===== src/rtl/uart_bus_bridge_if.sv =====
// uart_bus_bridge_if: UART byte streams and host bus of the bridge.
// master = bridge side, slave = UART/bus environment side.
interface uart_bus_bridge_if;
    logic        rx_valid_i;
    logic [7:0]  rx_data_i;
    logic        rx_ready_o;
    logic        tx_valid_o;
    logic [7:0]  tx_data_o;
    logic        tx_ready_i;
    logic        host_req_o;
    logic [31:0] host_addr_o;
    logic        host_we_o;
    logic [3:0]  host_be_o;
    logic [31:0] host_wdata_o;
    logic        host_rvalid_i;
    logic [31:0] host_rdata_i;

    modport master (
        input  rx_valid_i, rx_data_i, tx_ready_i, host_rvalid_i, host_rdata_i,
        output rx_ready_o, tx_valid_o, tx_data_o, host_req_o, host_addr_o, host_we_o,
               host_be_o, host_wdata_o
    );
    modport slave (
        output rx_valid_i, rx_data_i, tx_ready_i, host_rvalid_i, host_rdata_i,
        input  rx_ready_o, tx_valid_o, tx_data_o, host_req_o, host_addr_o, host_we_o,
               host_be_o, host_wdata_o
    );
endinterface


===== src/rtl/uart_bus_bridge.sv =====
// uart_bus_bridge: parses R/W command frames from a UART byte stream into
// single host bus transactions and returns a response byte stream.
module uart_bus_bridge #(
    parameter int InterByteTimeout = 1_000_000,
    parameter int RspTimeout       = 255
) (
    input logic clk_i,
    input logic rst_i,
    uart_bus_bridge_if.master bus
);
    localparam logic [2:0] IDLE = 3'd0, ADDR = 3'd1, DATA = 3'd2, BUS_REQ = 3'd3,
                           BUS_WAIT = 3'd4, RESP = 3'd5;
    localparam int GW = $clog2(InterByteTimeout + 1);
    localparam int WW = $clog2(RspTimeout + 1);
    localparam logic [GW-1:0] GapLast = GW'(InterByteTimeout - 1);
    localparam logic [WW-1:0] WaitLast = WW'(RspTimeout - 1);

    logic [2:0]    state_q, state_d;
    logic          we_q, we_d, multi_q, multi_d;
    logic [31:0]   addr_q, addr_d, wdata_q, wdata_d, rdata_q, rdata_d;
    logic [7:0]    code_q, code_d;
    logic [1:0]    cnt_q, cnt_d, idx_q, idx_d;
    logic [GW-1:0] gap_q, gap_d;
    logic [WW-1:0] wait_q, wait_d;
    logic          acc, hs;

    assign acc = bus.rx_valid_i & bus.rx_ready_o;
    assign hs  = bus.tx_valid_o & bus.tx_ready_i;

    always_comb begin
        state_d = state_q;
        we_d    = we_q;
        multi_d = multi_q;
        addr_d  = addr_q;
        wdata_d = wdata_q;
        rdata_d = rdata_q;
        code_d  = code_q;
        cnt_d   = cnt_q;
        idx_d   = '0;
        gap_d   = '0;
        wait_d  = '0;
        case (state_q)
            IDLE: if (acc) begin
                cnt_d = '0;
                if (bus.rx_data_i == 8'h52 || bus.rx_data_i == 8'h57) begin
                    we_d    = bus.rx_data_i == 8'h57;
                    state_d = ADDR;
                end else begin
                    code_d  = 8'h3F;
                    multi_d = 1'b0;
                    state_d = RESP;
                end
            end
            ADDR, DATA: begin
                gap_d = gap_q + 1'b1;
                if (acc) begin
                    gap_d = '0;
                    cnt_d = cnt_q + 2'd1;
                    if (state_q == ADDR) addr_d = {bus.rx_data_i, addr_q[31:8]};
                    else wdata_d = {bus.rx_data_i, wdata_q[31:8]};
                    if (cnt_q == 2'd3) state_d = (state_q == ADDR && we_q) ? DATA : BUS_REQ;
                end else if (gap_q == GapLast) state_d = IDLE;
            end
            BUS_REQ: state_d = BUS_WAIT;
            BUS_WAIT: begin
                wait_d = wait_q + 1'b1;
                if (bus.host_rvalid_i) begin
                    rdata_d = we_q ? rdata_q : bus.host_rdata_i;
                    multi_d = ~we_q;
                    code_d  = 8'h4B;
                    state_d = RESP;
                end else if (wait_q == WaitLast) begin
                    multi_d = 1'b0;
                    code_d  = 8'h45;
                    state_d = RESP;
                end
            end
            RESP: begin
                idx_d = hs ? idx_q + 2'd1 : idx_q;
                if (hs && (!multi_q || idx_q == 2'd3)) state_d = IDLE;
            end
            default: state_d = IDLE;
        endcase
    end

    always_ff @(posedge clk_i or posedge rst_i) begin
        if (rst_i) begin
            state_q <= IDLE;
            we_q    <= 1'b0;
            multi_q <= 1'b0;
            addr_q  <= '0;
            wdata_q <= '0;
            rdata_q <= '0;
            code_q  <= '0;
            cnt_q   <= '0;
            idx_q   <= '0;
            gap_q   <= '0;
            wait_q  <= '0;
        end else begin
            state_q <= state_d;
            we_q    <= we_d;
            multi_q <= multi_d;
            addr_q  <= addr_d;
            wdata_q <= wdata_d;
            rdata_q <= rdata_d;
            code_q  <= code_d;
            cnt_q   <= cnt_d;
            idx_q   <= idx_d;
            gap_q   <= gap_d;
            wait_q  <= wait_d;
        end
    end

    // rx_ready is gated by rst_i because IDLE is also the reset state
    assign bus.rx_ready_o   = ~rst_i & (state_q == IDLE || state_q == ADDR || state_q == DATA);
    assign bus.tx_valid_o   = state_q == RESP;
    assign bus.tx_data_o    = state_q != RESP ? 8'h00 :
                              multi_q ? 8'(rdata_q >> {idx_q, 3'b000}) : code_q;
    assign bus.host_req_o   = state_q == BUS_REQ;
    assign bus.host_addr_o  = addr_q;
    assign bus.host_we_o    = we_q;
    assign bus.host_be_o    = 4'hF;
    assign bus.host_wdata_o = wdata_q;
endmodule

===== src/flat_wrapper.sv =====
// flat-port wrapper written by rule: the top's interface ports become plain ports
module uart_bus_bridge_flat 
#(
    parameter int InterByteTimeout = 1_000_000,
    parameter int RspTimeout       = 255
)
  (clk_i, rst_i, bus_rx_valid_i, bus_rx_data_i, bus_tx_ready_i, bus_host_rvalid_i, bus_host_rdata_i, bus_rx_ready_o, bus_tx_valid_o, bus_tx_data_o, bus_host_req_o, bus_host_addr_o, bus_host_we_o, bus_host_be_o, bus_host_wdata_o);
  uart_bus_bridge_if bus_i ();
  input logic clk_i;
  input logic rst_i;
  input wire logic [$bits(bus_i.rx_valid_i)-1:0] bus_rx_valid_i;
  input wire logic [$bits(bus_i.rx_data_i)-1:0] bus_rx_data_i;
  input wire logic [$bits(bus_i.tx_ready_i)-1:0] bus_tx_ready_i;
  input wire logic [$bits(bus_i.host_rvalid_i)-1:0] bus_host_rvalid_i;
  input wire logic [$bits(bus_i.host_rdata_i)-1:0] bus_host_rdata_i;
  output wire logic [$bits(bus_i.rx_ready_o)-1:0] bus_rx_ready_o;
  output wire logic [$bits(bus_i.tx_valid_o)-1:0] bus_tx_valid_o;
  output wire logic [$bits(bus_i.tx_data_o)-1:0] bus_tx_data_o;
  output wire logic [$bits(bus_i.host_req_o)-1:0] bus_host_req_o;
  output wire logic [$bits(bus_i.host_addr_o)-1:0] bus_host_addr_o;
  output wire logic [$bits(bus_i.host_we_o)-1:0] bus_host_we_o;
  output wire logic [$bits(bus_i.host_be_o)-1:0] bus_host_be_o;
  output wire logic [$bits(bus_i.host_wdata_o)-1:0] bus_host_wdata_o;
  assign bus_i.rx_valid_i = bus_rx_valid_i;
  assign bus_i.rx_data_i = bus_rx_data_i;
  assign bus_i.tx_ready_i = bus_tx_ready_i;
  assign bus_i.host_rvalid_i = bus_host_rvalid_i;
  assign bus_i.host_rdata_i = bus_host_rdata_i;
  assign bus_rx_ready_o = bus_i.rx_ready_o;
  assign bus_tx_valid_o = bus_i.tx_valid_o;
  assign bus_tx_data_o = bus_i.tx_data_o;
  assign bus_host_req_o = bus_i.host_req_o;
  assign bus_host_addr_o = bus_i.host_addr_o;
  assign bus_host_we_o = bus_i.host_we_o;
  assign bus_host_be_o = bus_i.host_be_o;
  assign bus_host_wdata_o = bus_i.host_wdata_o;
  uart_bus_bridge #(.InterByteTimeout(InterByteTimeout), .RspTimeout(RspTimeout)) u_core (.clk_i(clk_i), .rst_i(rst_i), .bus(bus_i));
endmodule

===== config.mk =====
export PLATFORM = asap7
export DESIGN_NAME = uart_bus_bridge_flat
export DESIGN_NICKNAME = d
export VERILOG_FILES = /design/src/rtl/uart_bus_bridge_if.sv /design/src/rtl/uart_bus_bridge.sv /design/src/flat_wrapper.sv
export SDC_FILE = /design/constraint.sdc
export NUM_CORES = 1
export LEC_CHECK = 0
export ABC_AREA = 1
export BUFFER_PORTS_ARGS = -buffer_cell BUFx4_ASAP7_75t_R
export CAP_MARGIN = 20
export CORE_UTILIZATION = 56
export CORNER = TC
export CTS_BUF_LIST = BUFx16f_ASAP7_75t_R
export DETAILED_ROUTE_END_ITERATION = 12
export GPL_ROUTABILITY_DRIVEN = 0
export PLACE_DENSITY_LB_ADDON = 0.15
export SYNTH_ARGS = -nofsm -noshare
export SYNTH_HDL_FRONTEND = slang
export SYNTH_SLANG_ARGS = --single-unit

===== constraint.sdc =====
# times in ps, capacitances in fF
create_clock -name clk_i -period 880 [get_ports clk_i]
set_input_delay 88 -clock clk_i [delete_from_list [all_inputs] [get_ports clk_i]]
set_output_delay 88 -clock clk_i [all_outputs]
set_load 2 [all_outputs]

==> results.yml, run 1 <==
detailed_routing:
  drt_iter0_markers: 156
  wl_mm: 1.90
  wire_per_inst_um: 1.73
  vias: 6943
  vias_per_cell: 6.31
  drc_errors: 0
  m2Wirelength_um: 714
  wl_m4_um: 197
  wl_m3_um: 911
  drtPass1Iterations: 4
  ant_nets: 0
worst_setup_path:
  slowest_stage: "DFFASRHQNx1"
  worstSetupPathType: "reg -> out"
  crit_path_max_incr_delay_ps: 108
  critPathRequiredTime_ps: 792
  worstSetupEndpointType: "output port"
  path_buf_inv: 2
  crit_fanout: 19
  critPathTopFamily: "buffers and inverters"
  cp_common_cell: "AO21x1"
  reg2reg_to: "u_core.bus.host_wdata_o[25]"
  r2r_setup_slack_ps: 473
  rr_worst_depth: 8
  cp_cell_sequence: "INVx1, AO21x1, AO21x1, AO21x1, OAI21x1, BUFx4"
  cp.arrival_ps: 379
  cp.depth: 6
  cp-start-kind: "register"
  r2r_start: "u_core.state_q[2]"
global_routing:
  gr-usage-m4_pct: 3.14
  grt_use_m3_pct: 19.0
  grt-busiest-layer: "M2"
  use_m2_pct: 23.3
  grt_max_degree: 89
  grt_pass1_wl_mm: 3.07
  groute.usage.overall_pct: 9.79
  grt_overflow: 0
  grt_pass1_vias: 6386
clocking:
  clock-sinks: 138
  clk_latency_ps: 61
  postCtsSetupBuffers: 0
  cts_tree: "built"
  clock_path_buffers: 2
  cts_htree_levels: 4
  path_clk_slew_ps: 13
  cts-resized-gates: 0
  hold_buffers: 0
  numCtsBuffers: 17
  cts_root_buf: "BUFx16f"
placed_design:
  post-place-cells: 1068
  hpwl_mm: 1.42
  port_buffers: 120
sta:
  hold_violations: 0
  slew_viol_final: 0
  skew_ps: 8.70
  rsz0062_at_grt: "false"
  fin_crit_sh_pct: 53.1
  worst_pin_slew_ps: 235
  setup-tns-final_ps: 0
  fmax_ghz: 2.14
  fin_worst_hold_slack_ps: 53.7
  setup_viol: 0
  slew_headroom_pct: 26.5
  fin_crit_ps: 467
die:
  core_area_um2: 179
  initial_utilization_pct: 57.7
  die_w_um: 15.6
  dieArea_um2: 242
  die_height_um: 15.6
  ios: 125
  core.rowCount: 49
synthesis:
  ys_top_cells_by_area: "DFFASRHQNx1, NOR2x1, AO21x1, INVx1, NAND2x1"
  yosysSeqAreaShare_pct: 50.8
  synth_seq_cells: 138
  synth-warning-count: 1
  synthesis.instances: 736
  synth.top_cell.area_share_pct: 50.8
  yosysTopAreaCell: "DFFASRHQNx1"
  synthDistinctLibCells: 31
  syn_area_um2: 103
  postSynthAreaPerCell_um2: 0.140
worst_hold_path:
  holdPathEnd: "u_core.rdata_q[25]"
  hold_start: "bus_host_rdata_i[25]"
  holdPathStages: 2
  hold_class: "in -> reg"
pwr:
  p_leak_nw: 100
  ir_drop_mv: 2.15
  p_clk_share_pct: 31.8
  p_int_mw: 0.455
  switchingPower_mw: 0.262
  power_frac_seq_pct: 33.2
  switching_share_pct: 36.5
  share_comb_of_total_power_pct: 35.0
  power_density_nw_per_um2: 5570
finish:
  areaGrowthSynthToFinish_pct: 25.0
  fill_cells: 939
  layout-drive-gt1-share_pct: 21.4
  final_cells: 1100
  num_antenna_cells: 0
  fin_nets: 1034
run:
  maxCapViolations: 0
status:
  status: "finished clean"
metal layers:
layer	up-vias	share of wire, %
M5	0	4.1
M4	93	10
M1	2665	-
M7	-	0
M6	0	0
M2	3772	38
M3	413	48
layout make-up:
cell class / count / area (um^2) / share of cell area [%]
Multi-Input combinational cell: 442 / 42.1 / 32.7
Tap cell: 98 / 2.86 / 2.22
Clock inverter: 15 / 1.63 / 1.27
Timing Repair Buffer: 124 / 12.6 / 9.78
Tie cell: 142 / 6.21 / 4.82
Clock buffer: 17 / 5.45 / 4.23
Inverter: 124 / 5.67 / 4.40
Sequential cell: 138 / 52.3 / 40.6
worst register-to-register path, stage delays in order (launching register included):
cell         delay, ps
DFFASRHQNx1        105
INVx6               29
NOR2x2              20
NAND3x2             32
INVx5               22
NAND3x2             15
BUFx3               82
NOR2x1              61
AO21x2              32
how the worst max path moves through the flow:
stage	startpoint	end	slack (ps)
final	u_core.idx_q[0]	bus_tx_data_o[6]	413
after global routing	u_core.idx_q[0]	bus_tx_data_o[0]	401
after CTS	u_core.idx_q[0]	bus_tx_data_o[0]	414
after detailed placement	u_core.idx_q[0]	bus_tx_data_o[2]	479
after global placement	u_core.idx_q[0]	bus_tx_data_o[6]	486
after floorplan	rst_i	u_core.code_q[0]	173
cell usage after synthesis:
cell         instances
AND2x2              13
AND3x1              29
AND3x4               1
AO21x1             124
AO21x2              22
AOI211x1             1
AOI21x1             12
BUFx12f              1
BUFx2               17
BUFx3                7
BUFx6f               6
DFFASRHQNx1        138
INVx1              119
INVx2                2
INVx4                1
INVx5                1
INVx6                1
NAND2x1             53
NAND2x2              2
NAND3x1             10
NAND3x2              2
NOR2x1             133
NOR2x2               4
NOR3x1               4
OA21x2               6
OAI21x1             15
OR2x2                1
OR3x1                3
OR4x1                5
TIEHIx1              1
XNOR2x2              2
logic make-up (layout without fill, tap and decap cells):
kind of cell / Yosys count / after routing / share of synthesized area (%)
AND/OR/NAND/NOR: 260 / 260 / 24.0
AO/OA/AOI/OAI: 180 / 180 / 16.5
buffers and inverters: 155 / 280 / 8.36
flip-flops: 138 / 138 / 50.8
XOR/XNOR: 2 / 2 / 0.311
other: 1 / 142 / 0.0425
layout by cell type, fill, tap and decap left out, types with 3 or more instances in the layout:
master       count
AO21x2          22
NOR2x1         133
INVx4            3
NAND2x1         53
AND2x2          13
BUFx3            4
TIEHIx1        142
OAI21x1         15
INVx2            5
AND3x1          29
BUFx4          120
AO21x1         124
NAND3x1         10
INVx5            3
INVx3            5
BUFx16f         17
DFFASRHQNx1    138
OA21x2           6
NOR3x1           4
NOR2x2           4
AOI21x1         12
OR3x1            3
INVx1          119
OR4x1            5
through the flow:
step                power (mW)  cell area [um^2]  setup slack [ps]  util (%)
finish                   0.717               129               413      72.1
global route             0.739               129               401      72.1
CTS                      0.720               129               414      72.1
detailed placement       0.491               122               479      68.1
global placement         0.489               122               486      68.1
floorplan                0.418               109               173         -
power by group through the flow:
stage               clock network (mW)  logic [mW]  registers (mW)
global placement                     0       0.250           0.240
global route                     0.236       0.263           0.240
floorplan                            0       0.186           0.232
detailed placement                   0       0.251           0.240
finish                           0.228       0.251           0.238
CTS                              0.230       0.252           0.238
sequential cells by signal, indices dropped and copies added, names as in the netlist:
name,count
u_core.idx_q,2
u_core.bus.host_wdata_o,32
u_core.code_q,5
u_core.bus.host_we_o,1
u_core.cnt_q,2
u_core.state_q,3
u_core.wait_q,8
u_core.bus.host_addr_o,32
u_core.gap_q,20
u_core.rdata_q,32
u_core.multi_q,1
(Power assumes the default switching activity.)
==> inputs of run 2 (changes only) <==
==> constraint.sdc (replaced) <==
# times in ps, capacitances in fF
create_clock -name clk_i -period 450 [get_ports clk_i]
set_input_delay 45 -clock clk_i [delete_from_list [all_inputs] [get_ports clk_i]]
set_output_delay 45 -clock clk_i [all_outputs]
set_load 2 [all_outputs]
==> run 2 against run 1 <==
Setup slack got worse by 360 ps. Core utilization about the same. Largest cell class unchanged. Clock skew decreased by 2.0 ps. Non-clock buffer count increased by 2. Global-route usage increased by 0.14 points. Combinational power increased by 100%. Clock power increased by 97%. Die area unchanged. Total power increased by 96%.
==> results.yml, run 2 (same netlist as run 1, synthesis figures left out) <==
die:
  ios: 125
  die_w_um: 15.6
  initial_utilization_pct: 57.7
  core_area_um2: 179
  dieArea_um2: 242
  core.rowCount: 49
  die_height_um: 15.6
finish:
  layout-drive-gt1-share_pct: 21.4
  post-route-util_pct: 72.1
  final_cells: 1101
  fin_nets: 1036
  areaGrowthSynthToFinish_pct: 25.0
  stdcell_area_um2: 129
  num_antenna_cells: 0
  layout_common_cells: "TIEHIx1, DFFASRHQNx1, NOR2x1"
  layout_commonest_cell: "TIEHIx1"
detailed_routing:
  vias: 6953
  ant_nets: 0
  vias_per_cell: 6.32
  drt_iter0_markers: 195
  wl_mm: 1.92
  wire_per_inst_um: 1.74
  drc_errors: 0
  drtPass1Iterations: 3
global_routing:
  grt_pass1_vias: 6570
  grt_pass1_wl_mm: 3.11
  grt_max_degree: 121
  groute.usage.overall_pct: 9.93
  grt_overflow: 0
sta:
  slew_viol_final: 0
  setup_ws_ps: 47.7
  worst_pin_slew_ps: 249
  skew_ps: 6.66
  fmax_ghz: 2.49
  setup-tns-final_ps: 0
  hold_violations: 0
  fin_worst_hold_slack_ps: 5.46
  slew_headroom_pct: 22.2
  rsz0062_at_grt: "false"
  fin_crit_sh_pct: 89.4
  setup_viol: 0
  fin_crit_ps: 402
pwr:
  power_density_nw_per_um2: 10900
  ir_drop_mv: 4.34
  p_leak_nw: 101
  total_power_mw: 1.41
worst_setup_path:
  crit_path_max_incr_delay_ps: 80
  cp.arrival_ps: 357
  critPathRequiredTime_ps: 405
  critPathTopFamily: "simple AND/OR/NAND/NOR gates"
  cp-start-kind: "register"
  slowest_stage: "DFFASRHQNx1"
  cp_common_cell: "NAND2x1"
  worstSetupPathType: "reg -> out"
  cp_cell_sequence: "INVx1, NOR2x1, NAND2x1, INVx2, NAND2x1, AO21x1, OAI21x1, BUFx4"
  crit_fanout: 8
  path_buf_inv: 3
  worstSetupEndpointType: "output port"
  r2r_setup_slack_ps: 99
clocking:
  hold_buffers: 0
  clock_path_buffers: 2
  path_clk_slew_ps: 11
  cts_root_buf: "BUFx16f"
  cts_htree_levels: 4
  postCtsSetupBuffers: 0
  numCtsBuffers: 17
  cts-resized-gates: 0
  clk_latency_ps: 61
  clock-sinks: 138
  cts_tree: "built"
placed_design:
  hpwl_mm: 1.42
  post-place-cells: 1070
  port_buffers: 120
  place_area_um2: 122
  dp_slack_ps: 112
worst_hold_path:
  hold_class: "in -> async"
run:
  maxCapViolations: 0
status:
  status: "finished clean"
==> run 2: cell count changes in the layout (fill, tap and decap cells not counted), moves of 2 or more <==
cell / previous run / this run
INVx3: 5 / 3
BUFx3: 4 / 2
INVx4: 3 / 7
BUFx6f: 0 / 4
INVx2: 5 / 2
CKINVDCx5p33: 2 / 0
==> run 2: report_power, final <==
part / leakage [nW] / switching [mW] / internal [mW]
clock network: 10.2 / 0.176 / 0.273
registers: 21.9 / 0.0627 / 0.393
logic: 69.0 / 0.273 / 0.228
==> run 2: final timing paths <==
path,start,endpoint,cells after the start
worst max-delay path,u_core.state_q[1],bus_tx_data_o[6],8
worst min-delay path,rst_i,u_core.wait_q[1],2
worst max register to register,u_core.state_q[1],u_core.bus.host_addr_o[0],8
worst min register to register,u_core.code_q[5],u_core.code_q[5],1
max in group asynchronous,rst_i,u_core.rdata_q[31],3
min in group clk_i,bus_host_rdata_i[19],u_core.rdata_q[19],2
==> run 2: final cells by class <==
class	count	area [um^2]
tap	98	2.86
tie	142	6.21
clock buffer	17	5.45
sequential	138	52.3
inverter	124	5.67
timing repair buffer	126	13.0
fill	948	49.8
multi-input combinational	442	42.1
clock inverter	14	1.24
==> run 2: layer usage <==
layer	global-route usage (%)	wire (um)	vias to the layer above
M4	3.06	210	99
M3	19.6	932	428
M1	-	-	2668
M6	0	0	0
M7	0	0	-
M2	23.0	691	3758
M5	3.38	85	0
==> run 2: worst register-to-register path, stage delays in order (launching register included) <==
cell and delay (ps):
DFFASRHQNx1 80, NOR2x1 28, INVx1 22, NAND3x2 31
INVx5 21, NAND2x2 43, BUFx6f 53, NOR2x1 39
AO21x1 25
